===== src/rtl/axil_uart_lite.sv =====
// AXI4-Lite UART (8N1, fixed baud) with TX/RX FIFOs, register-compatible with
// the UART Lite driver: RX FIFO 0x0, TX FIFO 0x4, STAT 0x8, CTRL 0xC.
module axil_uart_lite #(
  parameter int unsigned CLK_FREQ_HZ = 50_000_000,
  parameter int unsigned BAUD        = 115200,
  parameter int unsigned FIFO_DEPTH  = 16
) (
  input  logic        core_clk_i,
  input  logic        core_rst_i,
  input  logic [3:0]  s_axi_awaddr,
  input  logic        s_axi_awvalid,
  output logic        s_axi_awready,
  input  logic [31:0] s_axi_wdata,
  input  logic [3:0]  s_axi_wstrb,
  input  logic        s_axi_wvalid,
  output logic        s_axi_wready,
  output logic [1:0]  s_axi_bresp,
  output logic        s_axi_bvalid,
  input  logic        s_axi_bready,
  input  logic [3:0]  s_axi_araddr,
  input  logic        s_axi_arvalid,
  output logic        s_axi_arready,
  output logic [31:0] s_axi_rdata,
  output logic [1:0]  s_axi_rresp,
  output logic        s_axi_rvalid,
  input  logic        s_axi_rready,
  input  logic        uart_rx_i,
  output logic        uart_tx_o,
  output logic        uart_int_o
);

  localparam int unsigned CLKS_PER_BIT = CLK_FREQ_HZ / BAUD;
  localparam int unsigned CNT_W        = $clog2(CLKS_PER_BIT);
  localparam int unsigned PTR_W        = $clog2(FIFO_DEPTH);
  localparam int unsigned LVL_W        = PTR_W + 1;

  localparam logic [CNT_W-1:0] BIT_END  = CNT_W'(CLKS_PER_BIT - 1);
  localparam logic [CNT_W-1:0] HALF_END = CNT_W'(CLKS_PER_BIT / 2 - 1);
  localparam logic [LVL_W-1:0] LVL_FULL = LVL_W'(FIFO_DEPTH);

  localparam logic [1:0] A_RX   = 2'd0;
  localparam logic [1:0] A_TX   = 2'd1;
  localparam logic [1:0] A_STAT = 2'd2;
  localparam logic [1:0] A_CTRL = 2'd3;

  typedef enum logic {TX_IDLE, TX_SEND} tx_state_e;
  typedef enum logic [2:0] {RX_IDLE, RX_START, RX_DATA, RX_STOP, RX_WAIT_HIGH} rx_state_e;

  // AXI handshake and register state
  logic        bvalid_q, rvalid_q;
  logic [31:0] rdata_q, rd_data_c;
  logic        intr_en_q, overrun_q, frame_q;
  logic        rx_ne_prev_q, tx_e_prev_q, int_q;
  logic        wr_acc_c, rd_acc_c, ctrl_wr_c, stat_rd_c;
  logic [7:0]  stat_c;

  // FIFO state
  logic [7:0]       tx_mem_q [FIFO_DEPTH];
  logic [PTR_W-1:0] tx_wr_q, tx_rd_q;
  logic [LVL_W-1:0] tx_lvl_q;
  logic             tx_empty_c, tx_full_c, tx_push_c, tx_push_ok_c, tx_pop_c, tx_clr_c;
  logic [7:0]       tx_head_c;

  logic [7:0]       rx_mem_q [FIFO_DEPTH];
  logic [PTR_W-1:0] rx_wr_q, rx_rd_q;
  logic [LVL_W-1:0] rx_lvl_q;
  logic             rx_empty_c, rx_full_c, rx_push_c, rx_push_ok_c, rx_pop_c, rx_clr_c;
  logic [7:0]       rx_head_c;
  logic             overrun_set_c, frame_set_c;

  // TX shifter
  tx_state_e        tx_state_q, tx_state_d;
  logic [8:0]       tx_shift_q, tx_shift_d;
  logic [3:0]       tx_bit_q, tx_bit_d;
  logic [CNT_W-1:0] tx_cnt_q, tx_cnt_d;
  logic             tx_line_q, tx_line_d, tx_load_c;

  // RX sampler
  rx_state_e        rx_state_q, rx_state_d;
  logic [CNT_W-1:0] rx_cnt_q, rx_cnt_d;
  logic [2:0]       rx_bit_q, rx_bit_d;
  logic [7:0]       rx_byte_q, rx_byte_d;
  logic             rx_meta_q, rx_sync_q;

  logic unused_c;
  assign unused_c = ^{s_axi_wstrb, s_axi_wdata[31:8], s_axi_awaddr[1:0], s_axi_araddr[1:0]};

  assign wr_acc_c      = s_axi_awvalid & s_axi_wvalid & ~bvalid_q;
  assign rd_acc_c      = s_axi_arvalid & ~rvalid_q;
  assign s_axi_awready = wr_acc_c;
  assign s_axi_wready  = wr_acc_c;
  assign s_axi_arready = ~rvalid_q;
  assign s_axi_bvalid  = bvalid_q;
  assign s_axi_bresp   = 2'b00;
  assign s_axi_rvalid  = rvalid_q;
  assign s_axi_rdata   = rdata_q;
  assign s_axi_rresp   = 2'b00;
  assign uart_tx_o     = tx_line_q;
  assign uart_int_o    = int_q;

  assign tx_push_c = wr_acc_c & (s_axi_awaddr[3:2] == A_TX);
  assign ctrl_wr_c = wr_acc_c & (s_axi_awaddr[3:2] == A_CTRL);
  assign tx_clr_c  = ctrl_wr_c & s_axi_wdata[0];
  assign rx_clr_c  = ctrl_wr_c & s_axi_wdata[1];
  assign stat_rd_c = rd_acc_c & (s_axi_araddr[3:2] == A_STAT);
  assign rx_pop_c  = rd_acc_c & (s_axi_araddr[3:2] == A_RX) & ~rx_empty_c;

  assign tx_empty_c   = (tx_lvl_q == '0);
  assign tx_full_c    = (tx_lvl_q == LVL_FULL);
  assign tx_head_c    = tx_mem_q[tx_rd_q];
  assign tx_push_ok_c = tx_push_c & (~tx_full_c | tx_pop_c);

  assign rx_empty_c    = (rx_lvl_q == '0);
  assign rx_full_c     = (rx_lvl_q == LVL_FULL);
  assign rx_head_c     = rx_mem_q[rx_rd_q];
  assign rx_push_ok_c  = rx_push_c & (~rx_full_c | rx_pop_c);
  assign overrun_set_c = rx_push_c & rx_full_c & ~rx_pop_c;

  assign stat_c = {1'b0, frame_q, overrun_q, intr_en_q, tx_full_c, tx_empty_c, rx_full_c, ~rx_empty_c};

  always_comb begin : rd_mux
    rd_data_c = '0;
    case (s_axi_araddr[3:2])
      A_RX:    if (!rx_empty_c) rd_data_c = {24'd0, rx_head_c};
      A_STAT:  rd_data_c = {24'd0, stat_c};
      default: rd_data_c = '0;
    endcase
  end

  // Clearing a FIFO takes priority over any push/pop in the same cycle
  always_ff @(posedge core_clk_i) begin : tx_fifo_ptrs
    if (core_rst_i || tx_clr_c) begin
      tx_wr_q  <= '0;
      tx_rd_q  <= '0;
      tx_lvl_q <= '0;
    end else begin
      if (tx_push_ok_c) tx_wr_q <= tx_wr_q + PTR_W'(1);
      if (tx_pop_c)     tx_rd_q <= tx_rd_q + PTR_W'(1);
      tx_lvl_q <= tx_lvl_q + LVL_W'(tx_push_ok_c) - LVL_W'(tx_pop_c);
    end
  end

  always_ff @(posedge core_clk_i) begin : tx_fifo_mem
    if (tx_push_ok_c) tx_mem_q[tx_wr_q] <= s_axi_wdata[7:0];
  end

  always_ff @(posedge core_clk_i) begin : rx_fifo_ptrs
    if (core_rst_i || rx_clr_c) begin
      rx_wr_q  <= '0;
      rx_rd_q  <= '0;
      rx_lvl_q <= '0;
    end else begin
      if (rx_push_ok_c) rx_wr_q <= rx_wr_q + PTR_W'(1);
      if (rx_pop_c)     rx_rd_q <= rx_rd_q + PTR_W'(1);
      rx_lvl_q <= rx_lvl_q + LVL_W'(rx_push_ok_c) - LVL_W'(rx_pop_c);
    end
  end

  always_ff @(posedge core_clk_i) begin : rx_fifo_mem
    if (rx_push_ok_c) rx_mem_q[rx_wr_q] <= rx_byte_q;
  end

  always_ff @(posedge core_clk_i) begin : regs
    if (core_rst_i) begin
      bvalid_q     <= 1'b0;
      rvalid_q     <= 1'b0;
      rdata_q      <= '0;
      intr_en_q    <= 1'b0;
      overrun_q    <= 1'b0;
      frame_q      <= 1'b0;
      rx_ne_prev_q <= 1'b0;
      tx_e_prev_q  <= 1'b1;
      int_q        <= 1'b0;
    end else begin
      if (wr_acc_c)          bvalid_q <= 1'b1;
      else if (s_axi_bready) bvalid_q <= 1'b0;
      if (rd_acc_c) begin
        rvalid_q <= 1'b1;
        rdata_q  <= rd_data_c;
      end else if (s_axi_rready) begin
        rvalid_q <= 1'b0;
      end
      if (ctrl_wr_c) intr_en_q <= s_axi_wdata[4];
      // A new error in the same cycle as a STAT read survives the clear
      overrun_q    <= overrun_set_c | (overrun_q & ~stat_rd_c);
      frame_q      <= frame_set_c | (frame_q & ~stat_rd_c);
      rx_ne_prev_q <= ~rx_empty_c;
      tx_e_prev_q  <= tx_empty_c;
      int_q        <= intr_en_q & ((~rx_empty_c & ~rx_ne_prev_q) | (tx_empty_c & ~tx_e_prev_q));
    end
  end

  always_ff @(posedge core_clk_i) begin : tx_state_reg
    if (core_rst_i) begin
      tx_state_q <= TX_IDLE;
      tx_shift_q <= '1;
      tx_bit_q   <= '0;
      tx_cnt_q   <= '0;
      tx_line_q  <= 1'b1;
    end else begin
      tx_state_q <= tx_state_d;
      tx_shift_q <= tx_shift_d;
      tx_bit_q   <= tx_bit_d;
      tx_cnt_q   <= tx_cnt_d;
      tx_line_q  <= tx_line_d;
    end
  end

  // Bit 0 is the start bit, 1..8 data, 9 stop; a waiting byte loads as the stop bit ends
  always_comb begin : tx_next
    tx_state_d = tx_state_q;
    tx_shift_d = tx_shift_q;
    tx_bit_d   = tx_bit_q;
    tx_cnt_d   = tx_cnt_q;
    tx_line_d  = tx_line_q;
    tx_load_c  = 1'b0;
    tx_pop_c   = 1'b0;
    case (tx_state_q)
      TX_IDLE: tx_load_c = ~tx_empty_c;
      TX_SEND: begin
        if (tx_cnt_q == BIT_END) begin
          tx_cnt_d = '0;
          if (tx_bit_q == 4'd9) begin
            tx_state_d = TX_IDLE;
            tx_load_c  = ~tx_empty_c;
          end else begin
            tx_line_d  = tx_shift_q[0];
            tx_shift_d = {1'b1, tx_shift_q[8:1]};
            tx_bit_d   = tx_bit_q + 4'd1;
          end
        end else begin
          tx_cnt_d = tx_cnt_q + CNT_W'(1);
        end
      end
      default: tx_state_d = TX_IDLE;
    endcase
    if (tx_load_c && !tx_clr_c) begin
      tx_pop_c   = 1'b1;
      tx_state_d = TX_SEND;
      tx_shift_d = {1'b1, tx_head_c};
      tx_line_d  = 1'b0;
      tx_bit_d   = '0;
      tx_cnt_d   = '0;
    end
  end

  always_ff @(posedge core_clk_i) begin : rx_state_reg
    if (core_rst_i) begin
      rx_meta_q  <= 1'b1;
      rx_sync_q  <= 1'b1;
      rx_state_q <= RX_IDLE;
      rx_cnt_q   <= '0;
      rx_bit_q   <= '0;
      rx_byte_q  <= '0;
    end else begin
      rx_meta_q  <= uart_rx_i;
      rx_sync_q  <= rx_meta_q;
      rx_state_q <= rx_state_d;
      rx_cnt_q   <= rx_cnt_d;
      rx_bit_q   <= rx_bit_d;
      rx_byte_q  <= rx_byte_d;
    end
  end

  // Half-bit qualify of the start bit, then sample at bit centres
  always_comb begin : rx_next
    rx_state_d  = rx_state_q;
    rx_cnt_d    = rx_cnt_q;
    rx_bit_d    = rx_bit_q;
    rx_byte_d   = rx_byte_q;
    rx_push_c   = 1'b0;
    frame_set_c = 1'b0;
    case (rx_state_q)
      RX_IDLE: begin
        if (!rx_sync_q) begin
          rx_state_d = RX_START;
          rx_cnt_d   = '0;
        end
      end
      RX_START: begin
        if (rx_cnt_q == HALF_END) begin
          rx_cnt_d   = '0;
          rx_bit_d   = '0;
          rx_state_d = rx_sync_q ? RX_IDLE : RX_DATA;
        end else begin
          rx_cnt_d = rx_cnt_q + CNT_W'(1);
        end
      end
      RX_DATA: begin
        if (rx_cnt_q == BIT_END) begin
          rx_cnt_d  = '0;
          rx_byte_d = {rx_sync_q, rx_byte_q[7:1]};
          if (rx_bit_q == 3'd7) rx_state_d = RX_STOP;
          else                  rx_bit_d   = rx_bit_q + 3'd1;
        end else begin
          rx_cnt_d = rx_cnt_q + CNT_W'(1);
        end
      end
      RX_STOP: begin
        if (rx_cnt_q == BIT_END) begin
          rx_cnt_d = '0;
          if (rx_sync_q) begin
            rx_push_c  = 1'b1;
            rx_state_d = RX_IDLE;
          end else begin
            frame_set_c = 1'b1;
            rx_state_d  = RX_WAIT_HIGH;
          end
        end else begin
          rx_cnt_d = rx_cnt_q + CNT_W'(1);
        end
      end
      RX_WAIT_HIGH: if (rx_sync_q) rx_state_d = RX_IDLE;
      default: rx_state_d = RX_IDLE;
    endcase
  end

endmodule


===== config.mk =====
export PLATFORM = asap7
export DESIGN_NAME = axil_uart_lite
export DESIGN_NICKNAME = d
export VERILOG_FILES = /design/src/rtl/axil_uart_lite.sv
export SDC_FILE = /design/constraint.sdc
export NUM_CORES = 1
export LEC_CHECK = 0
export BUFFER_PORTS_ARGS = -buffer_cell BUFx2_ASAP7_75t_R
export CAP_MARGIN = 20
export CORE_MARGIN = 0.75
export CORE_UTILIZATION = 35
export CORNER = BC
export CTS_BUF_LIST = BUFx8_ASAP7_75t_R
export DETAILED_ROUTE_END_ITERATION = 8
export PLACE_DENSITY_LB_ADDON = 0.15
export SLEW_MARGIN = 20
export SYNTH_ARGS = -nofsm -noshare
export SYNTH_HDL_FRONTEND = slang
export SYNTH_SLANG_ARGS = --single-unit

===== constraint.sdc =====
# times in ps, capacitances in fF
create_clock -name core_clk_i -period 400 [get_ports core_clk_i]
set_input_delay 40 -clock core_clk_i [delete_from_list [all_inputs] [get_ports core_clk_i]]
set_output_delay 40 -clock core_clk_i [all_outputs]
set_load 1 [all_outputs]

# Yosys cells after proc, flatten, opt, wreduce, memory -nomap -nowiden
# Memory sizes are Yosys's and may differ from the RTL's. A register that Yosys moved wholly into a read port is not among the register bits.
# Cells that the tools add are included.
# totals
reg_bits,114
mem_bits_rw,256
input_bits,52
out_inout_bits,43
elab_cells,174
mem_count,2
# classes
addsub,12
n_eq_ne,22
mux,54
n_bitwise,36
reduce_logical,22
# memory_table
memory,depth,word_bits,rd,rd_ports_with_merged_regs,write_ports,line,rtl
rx_mem_q,16,8,1,1,1,64,logic [7:0] rx_mem_q [FIFO_DEPTH];
tx_mem_q,16,8,1,1,1,58,logic [7:0] tx_mem_q [FIFO_DEPTH];
# op_table
operator,n
$pmux W32 S2,1
$mux W8,5
$mux W9,4
$mux W3,10
$pmux W9 S3,1
$mux W1,25
$add A4 B1 Y4 const B,5
$and A1 B1 Y1,19
$add A9 B1 Y9 const B,2
$eq A9 B9 Y1 const B,2
$mux W4,4
$pmux W3 S5,1
$ne A2 B2 Y1 const B,7
$not A1 Y1,12
$add A5 B1 Y5,2
$eq A5 B5 Y1 const B,2
$logic_not A5 Y1,2
$reduce_bool A2 Y1,5
$sub A5 B1 Y5,2
$eq A9 B8 Y1 const B,1
$eq A3 B2 Y1 const B,2
$eq A3 B3 Y1 const B,2
$pmux W3 S2,1
$reduce_and A3 Y1,2
19 further kinds,27

# Logic depth before layout (Yosys ltp)
# Gate-level depths: netlist of the first run.
# depth
word_depth,11
ltp_mapped,12
ltp_nobuf,11

# Least setup slack after synthesis of the first run
# Ideal clock, no wire load.
# synth_timing
path_type,reg2reg
startpoint,register rx_lvl_q[2]
endpoint,register rx_lvl_q[4]
setup_ps,15.0
arrival_time_ps,288.1
t_required_ps,385.0
setup_slack_ps,96.9
path_stages_with_launch,12
n_path_buf,0
period_less_slack_ps,303.1
cell_sequence,DFFHQNx1 -> AND5x1 -> NOR3x1 -> OR5x1 -> OA21x2 -> OR2x2 -> FAx1 -> INVx1 -> OR4x1 -> OA21x2 -> XNOR2x2 -> AND2x2
# synth_between
elab_chain_len,7
word_cells_on_any_way,9
classes_between,2 x add/sub; 1 x eq/ne; 5 x bitwise; 1 x reduce/logical
# synth_lines
item,line,rtl
start: declaration,66,logic [LVL_W-1:0] rx_lvl_q;
start signal: assignment,155,rx_lvl_q <= rx_lvl_q + LVL_W'(rx_push_ok_c) - LVL_W'(rx_pop_c);
$logic_not A5 Y1,113,assign rx_empty_c = (rx_lvl_q == '0);
$not A1 Y1,106,assign rx_pop_c = rd_acc_c & (s_axi_araddr[3:2] == A_RX) & ~rx_empty_c;
$and A1 B1 Y1,106,
$or A1 B1 Y1,116,assign rx_push_ok_c = rx_push_c & (~rx_full_c | rx_pop_c);
$and A1 B1 Y1,116,
$add A5 B1 Y5,155,
$sub A5 B1 Y5 *,155,
# Every way passes the cells marked *; elsewhere a longest branch is shown, timed or not.
# A chain may end at the register's enable or synchronous reset.

# Final worst setup path of the first run
# Ends and elaborated chain as after synthesis.

==> impl_metrics.json, run 1 <==
{
  "run_status": "completed",
  "cts_tree": "built",
  "worst_ir_drop_vdd_v": 0.005759,
  "routed-via-count": 17080,
  "power.combinational.fraction_pct": 23.0,
  "area.growth.synth_to_final_pct": 4.470,
  "crit_path_end_kind": "flop",
  "wl_m3_um": 2558,
  "seq_power_share_pct": 44.2,
  "final_critical_path_setup_slack_ps": 81.73,
  "post_route_utilization_pct": 36.90,
  "highest_layer": "M5",
  "detailedRoute.firstPassIterationCount": 4,
  "cts_buffers": 44,
  "rsz0062_at_grt": "false",
  "path_max_fanout": 7,
  "slew_headroom_pct": 40.74,
  "setup_failing_eps_final": 0,
  "synth_flop_cell": "DFFHQNx1_ASAP7_75t_R",
  "grt-ovfl-total": 0,
  "slowest_delay_ps": 52,
  "worst_path_required_ps": 457,
  "yosys.area_share.adder_pct": 0.1605,
  "timing.fmax_ghz": 3.142,
  "io_pins": 95,
  "layout_common_cells": "352 x DFFHQNx1_ASAP7_75t_R, 259 x INVx1_ASAP7_75t_R, 239 x NAND2x1_ASAP7_75t_R",
  "cap_viol_max_count": 0,
  "final_cycle_share_pct": 79.57,
  "fin_cells": 2298,
  "start_kind": "flop",
  "globalRouteTotalUtil_pct": 8.342,
  "clk_root_buffer_cell": "BUFx8_ASAP7_75t_R",
  "vias_per_cell": 7.432,
  "synth-compound-area-share_pct": 24.00,
  "postSynth.asyncResetShare_pct": 0,
  "power.density_mw_per_mm2": 12960,
  "setup_total_negative_slack_ps": 0,
  "floorplan.die_area_sq_um": 810.0,
  "post_synth_instance_area_sq_um": 254.4,
  "final.fill_count": 3495,
  "place_inst": 2218,
  "final_max_slew_viol_count": 0,
  "wire_per_inst_um": 2.469,
  "yosysWarnings": 1,
  "synth-simple-area-share_pct": 25.07,
  "main_combinational_cell_family_by_area_after_synthesis": "simple AND/OR/NAND/NOR gates",
  "multi_input_logic_area_sq_um": 127.7,
  "netSwitchingPower_mw": 0.9863,
  "grt_pass1_vias": 15340,
  "antenna_violating_nets_post_route": 0,
  "clock_tree.buffer_depth": 3,
  "proportion_of_power_drawn_by_the_clock_network_pct": 32.8,
  "grt_first_pass_wirelength_um": 8493,
  "layout.cells.most_common": "DFFHQNx1_ASAP7_75t_R",
  "post_synth_inst_count": 2058,
  "slowest_stage": "DFFHQNx1_ASAP7_75t_R",
  "fp.dieW_um": 28.46,
  "gp_congestion": 0.5424,
  "clock_sink_count": 354,
  "hold_viol_final": 0,
  "layout_min_cycle_time_ps": 318.3,
  "post_synthesis_sequential_area_ratio_pct": 40.58,
  "detail_route.wirelength.m2_um": 2638,
  "syn-mean-instance-area_sq_um": 0.1236,
  "floorplan.initialDensity_pct": 35.32,
  "core.rowCount": 99,
  "worst_ep_arrival_time_ps": 376,
  "m4_length_um": 364,
  "ys_ff_latch": 354,
  "final_stage_net_count": 2077,
  "fp.coreArea_sq_um": 720.3,
  "clock_tree.htree_level_count": 2,
  "die-height_um": 28.46,
  "drt_first_iter_violations": 267,
  "area_occupied_by_registers_sq_um": 103.3,
  "path_class": "flop to flop",
  "post-dp-hpwl_um": 3728,
  "grt_start_max_net_pins": 80,
  "route.detailed.drc": 0,
  "cellLeakagePower_nw": 187.2,
  "drt-total-wl_um": 5674,
  "timing_worst_slew_pin_value_ps": 189.6,
  "yosys.cell_types.count": 38,
  "clk_latency_ps": 65,
  "path_clk_slew_ps": 12,
  "path_cells": "AND5x1 > NOR3x1 > OR5x1 > OA21x2 > OR2x2 > FAx1 > INVx1 > OR4x1 > OA21x2 > XNOR2x2 > AND2x2",
  "netSwitchingFraction_pct": 28.63,
  "drive_above_1_share_pct": 30.00,
  "p_int_mw": 2.459,
  "min-delay-path-class": "primary input to flop",
  "synth_xor_xnor_area_share_pct": 0.9456,
  "antennaDiodeCount": 0,
  "place_worst_setup_slack_ps": 77.41,
  "worst_path_most_repeated_cell": "OA21x2_ASAP7_75t_R",
  "fin_skew_ps": 4.516,
  "numPortBuffers": 34
}
-- per-layer routing --
| metal | GRT usage (%) | up-vias |
|---|---|---|
| M1 | - | 6772 |
| M2 | 22.00 | 9583 |
| M3 | 15.58 | 628 |
| M4 | 1.765 | 96 |
| M5 | 1.439 | 0 |
| M6 | 0 | 0 |
| M7 | 0 | - |
-- Yosys cell counts, types with 15 or more instances --
| library cell | n | area share (%) |
|---|---|---|
| AND2x2_ASAP7_75t_R | 110 | 3.8 |
| AND3x1_ASAP7_75t_R | 102 | 3.5 |
| AND4x1_ASAP7_75t_R | 15 | 0.60 |
| AO21x1_ASAP7_75t_R | 105 | 3.6 |
| AOI21x1_ASAP7_75t_R | 97 | 4.4 |
| BUFx2_ASAP7_75t_R | 149 | 4.3 |
| BUFx3_ASAP7_75t_R | 18 | 0.62 |
| DFFHQNx1_ASAP7_75t_R | 354 | 41 |
| INVx1_ASAP7_75t_R | 246 | 4.2 |
| NAND2x1_ASAP7_75t_R | 239 | 8.2 |
| NOR2x1_ASAP7_75t_R | 37 | 1.3 |
| OA211x2_ASAP7_75t_R | 144 | 6.6 |
| OA21x2_ASAP7_75t_R | 177 | 7.1 |
| OAI21x1_ASAP7_75t_R | 21 | 0.96 |
| OR2x2_ASAP7_75t_R | 28 | 0.96 |
| OR3x1_ASAP7_75t_R | 126 | 4.3 |
-- cell type report --
| class | instances | share of cell area [%] |
|---|---|---|
| clock buffers | 56 | 3.686 |
| clock inverters | 17 | 0.3017 |
| inverters | 246 | 4.048 |
| multi-input cells | 1288 | 48.03 |
| flip-flops and latches | 354 | 38.86 |
| well taps | 248 | 2.721 |
| tie cells | 28 | 0.4608 |
| repair buffers | 61 | 1.893 |
-- kinds of logic (layout without fill, tap and decap cells) --
group / count (synthesis) / in the layout
AO/OA/AOI/OAI: 564 / 564
XOR/XNOR: 15 / 15
adder cells (fa/ha/maj): 2 / 2
buffers and inverters: 415 / 380
flip-flops: 354 / 354
other: 1 / 28
AND/OR/NAND/NOR: 707 / 707
-- final timing paths --
kind,slack [ps],to,from,cells after the start
setup / recovery,82,rx_lvl_q[4],rx_lvl_q[2],11
hold reg to reg,32,rx_sync_q,rx_meta_q,1
setup reg to reg,82,rx_lvl_q[4],rx_lvl_q[2],11
hold / removal,4,rx_cnt_q[0],core_rst_i,2
-- critical path, delay by kind of cell, from the launching register on --
family          cells  cell delay [ps]
compound gates      2               31
xor+xnor            1               20
fa+ha+maj           1               26
buf+inv             1               10
flops               1               52
simple gates        6              171
-- timing repair --
| action | CTS | global route |
|---|---|---|
| setup buffers | 0 | 0 |
| resized for setup | 0 | 0 |
| hold endpoints to repair | 4 | 1 |
| hold buffers | 6 | 1 |
-- metrics by stage --
| stage | hold WS, ps | power, mW | area (sq um) |
|---|---|---|---|
| after floorplan | 30.38 | 2.263 | 255.6 |
| after global placement | 31.22 | 2.353 | 254.7 |
| after detailed placement | 31.12 | 2.353 | 254.7 |
| after CTS | 0.04078 | 3.465 | 265.7 |
| after global routing | 1.276 | 3.550 | 265.8 |
| final | 4.105 | 3.445 | 265.8 |
-- power groups by stage --
stage	registers (mW)	logic [mW]	clock network, mW
floorplan	1.53	0.732	0
CTS	1.52	0.792	1.15
global placement	1.56	0.788	0
global route	1.53	0.830	1.19
finish	1.52	0.791	1.13
detailed placement	1.56	0.788	0
-- state kept, by name, summed over array words and instances, names as in the netlist, 3 cells and up, named ones only --
name and flops:
rx_cnt_q 9, tx_lvl_q 5, tx_mem_q 128, s_axi_rdata 8, rx_rd_q 4, tx_shift_q 8
tx_cnt_q 9, rx_state_q 3, rx_wr_q 4, rx_byte_q 8, tx_wr_q 4, rx_bit_q 3
tx_bit_q 4, rx_mem_q 128, rx_lvl_q 5, tx_rd_q 4
Note: power is estimated with default switching activity, not from simulation.
==> run 2, diff against run 1 <==
clock period = 320 ps   (was 400 ps; I/O delays follow)
==> run 2 against run 1 <==
  * Maximum frequency is 8.3% higher
  * Non-clock buffer count is 42 higher
  * Critical path depth is the same
  * Final area grew 0.87%
  * First-iteration DRC count up 15%
  * Core utilization is 0.32 points higher
  * Clock power grew 14%
  * Clock skew is 0.46 ps higher
  * Final cell count is 1.5% higher
  * Sequential power increased by 24%
  * Count of clock-buffer cells in the layout shrank 7
  * Critical path type unchanged
  * Largest cell class unchanged
==> impl_metrics.json, run 2 (synthesis results as in run 1) <==
{
  "run_status": "completed",
  "hold_path_depth": 3,
  "slowest_delay_ps": 51,
  "timing.fmax_ghz": 3.403,
  "drt_first_iter_violations": 308,
  "floorplan.initialDensity_pct": 35.32,
  "worst_path_most_repeated_cell": "OA21x2_ASAP7_75t_R",
  "clk_latency_ps": 66,
  "timing_worst_slew_pin_value_ps": 144.1,
  "proportion_of_power_drawn_by_the_clock_network_pct": 30.7,
  "io_pins": 95,
  "fp.coreArea_sq_um": 720.3,
  "post-dp-hpwl_um": 3817,
  "clk_root_buffer_cell": "BUFx8_ASAP7_75t_R",
  "clock_tree.buffer_depth": 3,
  "crit_path_end_kind": "flop",
  "worst_ep_arrival_time_ps": 349,
  "min-delay-start": "s_axi_arvalid",
  "grt_pass1_vias": 15440,
  "rsz0062_at_grt": "false",
  "worst_ir_drop_vdd_v": 0.007043,
  "path_max_fanout": 7,
  "clock_sink_count": 354,
  "drive_above_1_share_pct": 31.05,
  "area_occupied_by_registers_sq_um": 103.3,
  "layout_common_cells": "352 x DFFHQNx1_ASAP7_75t_R, 261 x INVx1_ASAP7_75t_R, 239 x NAND2x1_ASAP7_75t_R",
  "route.detailed.drc": 0,
  "setup_total_negative_slack_ps": 0,
  "power.combinational.fraction_pct": 24.7,
  "cts_tree": "built",
  "cellLeakagePower_nw": 190.5,
  "vias_per_cell": 7.454,
  "routed-via-count": 17380,
  "min-delay-path-class": "primary input to flop",
  "drt-total-wl_um": 5660,
  "layout.cells.most_common": "DFFHQNx1_ASAP7_75t_R",
  "worst_path_required_ps": 376,
  "path_cells": "AND4x1 > OA211x2 > OR5x1 > OA21x2 > OR2x2 > FAx1 > INVx1 > OR4x1 > OA21x2 > XNOR2x2 > AND2x2",
  "cp_top_family": "simple AND/OR/NAND/NOR gates",
  "hold_ws_ps": 6.917,
  "r2r.worst_path.cells": 11,
  "slowest_stage": "DFFHQNx1_ASAP7_75t_R",
  "r2r_slack_ps": 26,
  "fp.dieW_um": 28.46,
  "path_class": "flop to flop",
  "fin_skew_ps": 4.979,
  "die-height_um": 28.46,
  "slew_headroom_pct": 54.98,
  "final_stage_net_count": 2118,
  "detailedRoute.firstPassIterationCount": 4,
  "cap_viol_max_count": 0,
  "layout_min_cycle_time_ps": 293.9,
  "path_clk_slew_ps": 11,
  "hold_viol_final": 0,
  "worstReg2RegStart": "rx_lvl_q[2]",
  "grt_start_max_net_pins": 47,
  "critical_path.reg2reg.endpoint": "rx_lvl_q[4]",
  "cts_resized": 0,
  "seq_power_share_pct": 44.6,
  "postCtsSetupRepairBufs": 0,
  "setup_failing_eps_final": 0,
  "antenna_violating_nets_post_route": 0,
  "globalRouteTotalUtil_pct": 8.309,
  "area.growth.synth_to_final_pct": 5.376,
  "min_delay_worst_endpoint": "s_axi_rvalid",
  "antennaDiodeCount": 0,
  "critical_path_buf_inv_count": 1,
  "core.rowCount": 99,
  "gp_congestion": 0.5512,
  "start_kind": "flop",
  "netSwitchingPower_mw": 1.220,
  "floorplan.die_area_sq_um": 810.0,
  "wire_per_inst_um": 2.427,
  "grt_first_pass_wirelength_um": 8493,
  "final.fill_count": 3575,
  "cts_buffers": 43,
  "numPortBuffers": 34,
  "p_int_mw": 2.997,
  "final_cycle_share_pct": 91.84,
  "netSwitchingFraction_pct": 28.93,
  "grt-ovfl-total": 0,
  "clock_tree.htree_level_count": 2,
  "multi_input_logic_area_sq_um": 127.7,
  "power.density_mw_per_mm2": 15730,
  "biggestRegsByFlops": "rx_mem_q: 128 flops, tx_mem_q: 128 flops",
  "final_max_slew_viol_count": 0
}
[run 2: cell types whose count changed in the layout (fill, tap and decap cells not counted)]
cell                delta
INVx1_ASAP7_75t_R      +2
BUFx3_ASAP7_75t_R     +28
BUFx2_ASAP7_75t_R     +12
BUFx6f_ASAP7_75t_R     +2
BUFx8_ASAP7_75t_R      -7
INVx2_ASAP7_75t_R      -3
[run 2: worst max-delay path by stage]
stage,startpoint,end,slack (ps),depth (start not counted)
after floorplan,rx_lvl_q[2],rx_lvl_q[4],17,11
after global placement,s_axi_araddr[3],rx_lvl_q[4],25,12
after detailed placement,s_axi_araddr[3],rx_lvl_q[4],25,12
after CTS,rx_lvl_q[2],rx_lvl_q[4],29,11
after global routing,rx_lvl_q[2],rx_lvl_q[4],18,11
final,rx_lvl_q[2],rx_lvl_q[4],26,11
[run 2: repair_timing]
item	in CTS	in global routing
hold buffers	19	0
setup endpoints to repair	0	0
endpoints found under the hold margin	43	0
[run 2: stage by stage]
step	power [mW]	std cells	cell area (sq um)	setup WS [ps]	util (%)
finish	4.218	2332	268.1	26.11	37.22
global route	4.345	2332	268.1	18.30	37.22
global placement	2.970	2248	257.4	24.93	35.74
floorplan	2.829	2085	255.6	16.88	-
detailed placement	2.969	2248	257.4	24.76	35.74
CTS	4.243	2332	268.1	28.53	37.22
[run 2: area by class of cell]
cell class	count	area share, %
Multi-Input combinational cell	1288	47.62
Sequential cell	354	38.52
Inverter	246	4.014
Timing Repair Buffer	103	3.225
Clock buffer	49	3.198
Tap cell	248	2.698
Tie cell	28	0.4568
Clock inverter	16	0.2665
[run 2: power by group through the flow]
stage                     combinational, mW  sequential (mW)  clock, mW
after global placement                 1.04             1.94          0
after CTS                              1.04             1.88       1.32
after global routing                   1.09             1.89       1.37
after floorplan                       0.915             1.91          0
after detailed placement               1.03             1.93          0
final                                  1.04             1.88       1.29
[run 2: worst register-to-register path, delay by kind of cell (launching register included)]
kind / cells / stage delay [ps]
buffers and inverters: 1 / 10
XOR/XNOR: 1 / 20
adder cells (fa/ha/maj): 1 / 26
flip-flops: 1 / 51
AO/OA/AOI/OAI: 3 / 60
AND/OR/NAND/NOR: 5 / 118
[run 2: metal layers]
metal	track usage, %	vias to the layer above	routed length, um
M7	0	-	0
M6	0	0	0
M5	1.473	0	118
M4	1.554	99	343
M3	15.92	664	2593
M2	21.57	9772	2605
M1	-	6847	-
==> run 3, diff against run 2 <==
CORE_UTILIZATION = 55   (was 35)
==> run 3 against run 2 <==
  * Final area fell by 1.3%
  * Critical path type unchanged
  * Routed wire length fell by 9.1%
  * Sequential share of layout area rose by 0.49 points
  * Via count fell by 0.51%
  * Core utilization rose by 21 points
==> impl_metrics.json, run 3 (synthesis results as in run 1) <==
{
  "grt-ovfl-total": 0,
  "place_inst": 2147,
  "run_status": "completed",
  "fin_cells": 2230,
  "hold_path_depth": 3,
  "io_pins": 95,
  "detailed_place.area_sq_um": 253.8,
  "final_stage_net_count": 2099,
  "grt_first_pass_wirelength_um": 7976,
  "crit_path_end_kind": "flop",
  "floorplan.initialDensity_pct": 55.50,
  "layout_common_cells": "352 x DFFHQNx1_ASAP7_75t_R, 264 x INVx1_ASAP7_75t_R, 239 x NAND2x1_ASAP7_75t_R",
  "proportion_of_power_drawn_by_the_clock_network_pct": 31.9,
  "gp_congestion": 0.5626,
  "setup_failing_eps_final": 0,
  "final_cell_area_sq_um": 264.7,
  "drt-total-wl_um": 5143,
  "clock_sink_count": 354,
  "setup_total_negative_slack_ps": 0,
  "fin_skew_ps": 4.032,
  "core.rowCount": 79,
  "netSwitchingFraction_pct": 28.21,
  "vias_per_cell": 7.755,
  "power.density_mw_per_mm2": 16050,
  "post-dp-hpwl_um": 3413,
  "numPortBuffers": 34,
  "timing.fmax_ghz": 3.242,
  "timing_worst_slew_pin_value_ps": 177.0,
  "fp.dieW_um": 23.01,
  "path_class": "flop to flop",
  "drt_first_iter_violations": 371,
  "r2r.worst_path.cells": 6,
  "path_cells": "AND5x1 > NOR2x1 > AO21x2 > BUFx6f > NAND2x1 > OA21x2",
  "die-height_um": 23.01,
  "start_kind": "flop",
  "final_critical_path_setup_slack_ps": 11.59,
  "clock_tree.buffer_depth": 3,
  "clk_root_buffer_cell": "BUFx8_ASAP7_75t_R",
  "antennaDiodeCount": 0,
  "total_power_mw": 4.249,
  "post_route_utilization_pct": 57.74,
  "clock_tree.htree_level_count": 2,
  "seq_power_share_pct": 43.9,
  "wire_per_inst_um": 2.306,
  "path_clk_slew_ps": 12,
  "cts_buffers": 42,
  "floorplan.die_area_sq_um": 529.3,
  "final_cycle_share_pct": 96.38,
  "globalRouteTotalUtil_pct": 11.53,
  "cellLeakagePower_nw": 189.3,
  "path_max_fanout": 60,
  "grt_pass1_vias": 15560,
  "power.combinational.fraction_pct": 24.2,
  "biggestRegsByFlops": "rx_mem_q: 128 flops, tx_mem_q: 128 flops",
  "min-delay-path-class": "primary input to flop",
  "layout_min_cycle_time_ps": 308.4,
  "netSwitchingPower_mw": 1.198,
  "layout.cells.most_common": "DFFHQNx1_ASAP7_75t_R",
  "hold_viol_final": 0,
  "slew_headroom_pct": 44.68,
  "routed-via-count": 17290,
  "fp.coreArea_sq_um": 458.4,
  "final_max_slew_viol_count": 0,
  "worst_ep_arrival_time_ps": 364,
  "detailedRoute.firstPassIterationCount": 4,
  "antenna_violating_nets_post_route": 0,
  "slowest_stage": "NAND2x1_ASAP7_75t_R",
  "cap_viol_max_count": 0,
  "slowest_delay_ps": 57,
  "rsz0062_at_grt": "false",
  "postCtsSetupRepairBufs": 0,
  "worst_path_required_ps": 376,
  "worst_ir_drop_vdd_v": 0.009070,
  "drive_above_1_share_pct": 30.50,
  "clk_latency_ps": 65,
  "area.growth.synth_to_final_pct": 4.046,
  "grt_start_max_net_pins": 65,
  "cts_tree": "built",
  "place_worst_setup_slack_ps": 19.90,
  "route.detailed.drc": 0,
  "hold_ws_ps": 2.556,
  "p_int_mw": 3.050
}
run 3: changes by cell type in the layout (fill, tap and decap cells not counted):
cell,previous run,this run
BUFx2_ASAP7_75t_R,53,46
BUFx3_ASAP7_75t_R,43,33
BUFx6f_ASAP7_75t_R,7,6
BUFx8_ASAP7_75t_R,49,53
INVx1_ASAP7_75t_R,261,264
INVx2_ASAP7_75t_R,1,0
run 3: path summary, 6_finish.rpt:
kind,from,endpoint,slack [ps]
max,tx_lvl_q[0],tx_mem_q[12][3],12
min,core_rst_i,rx_cnt_q[0],3
max reg2reg,tx_lvl_q[0],tx_mem_q[12][3],12
min reg2reg,rx_meta_q,rx_sync_q,29
run 3: layout make-up:
class / count / area [sq um]
fillers: 2324 / 193.7
flip-flops and latches: 354 / 103.3
repair buffers: 85 / 7.115
clock buffers: 53 / 9.273
multi-input cells: 1288 / 127.7
tie cells: 28 / 1.225
inverters: 246 / 10.76
clock inverters: 18 / 0.7873
well taps: 158 / 4.607
run 3: critical path, delay by kind of cell (launching register included):
kind	cells	cell delay, ps
buffers and inverters	1	20
flip-flops	1	54
AND/OR/NAND/NOR	3	136
AO/OA/AOI/OAI	2	54
run 3: what timing repair did:
item	4_1_cts	5_1_grt
endpoints found under the setup margin	0	0
hold buffers	12	0
resized for setup	0	0
endpoints found under the hold margin	14	0
run 3: metal layers:
metal / up-vias / track usage [%] / wire [um]
M1: 6816 / - / -
M2: 9568 / 27.17 / 2020
M3: 790 / 24.56 / 2636
M4: 120 / 1.669 / 356
M5: 0 / 2.447 / 129
M6: 0 / 0 / 0
M7: - / 0 / 0
run 3: power by group through the flow:
stage          Clock (mW)  Combinational, mW  Sequential [mW]
2_1_floorplan           0              0.915             1.91
3_3_place_gp            0               1.01             1.92
3_5_place_dp            0               1.02             1.92
4_1_cts              1.36               1.02             1.86
5_1_grt              1.42               1.07             1.87
6_report             1.36               1.03             1.86
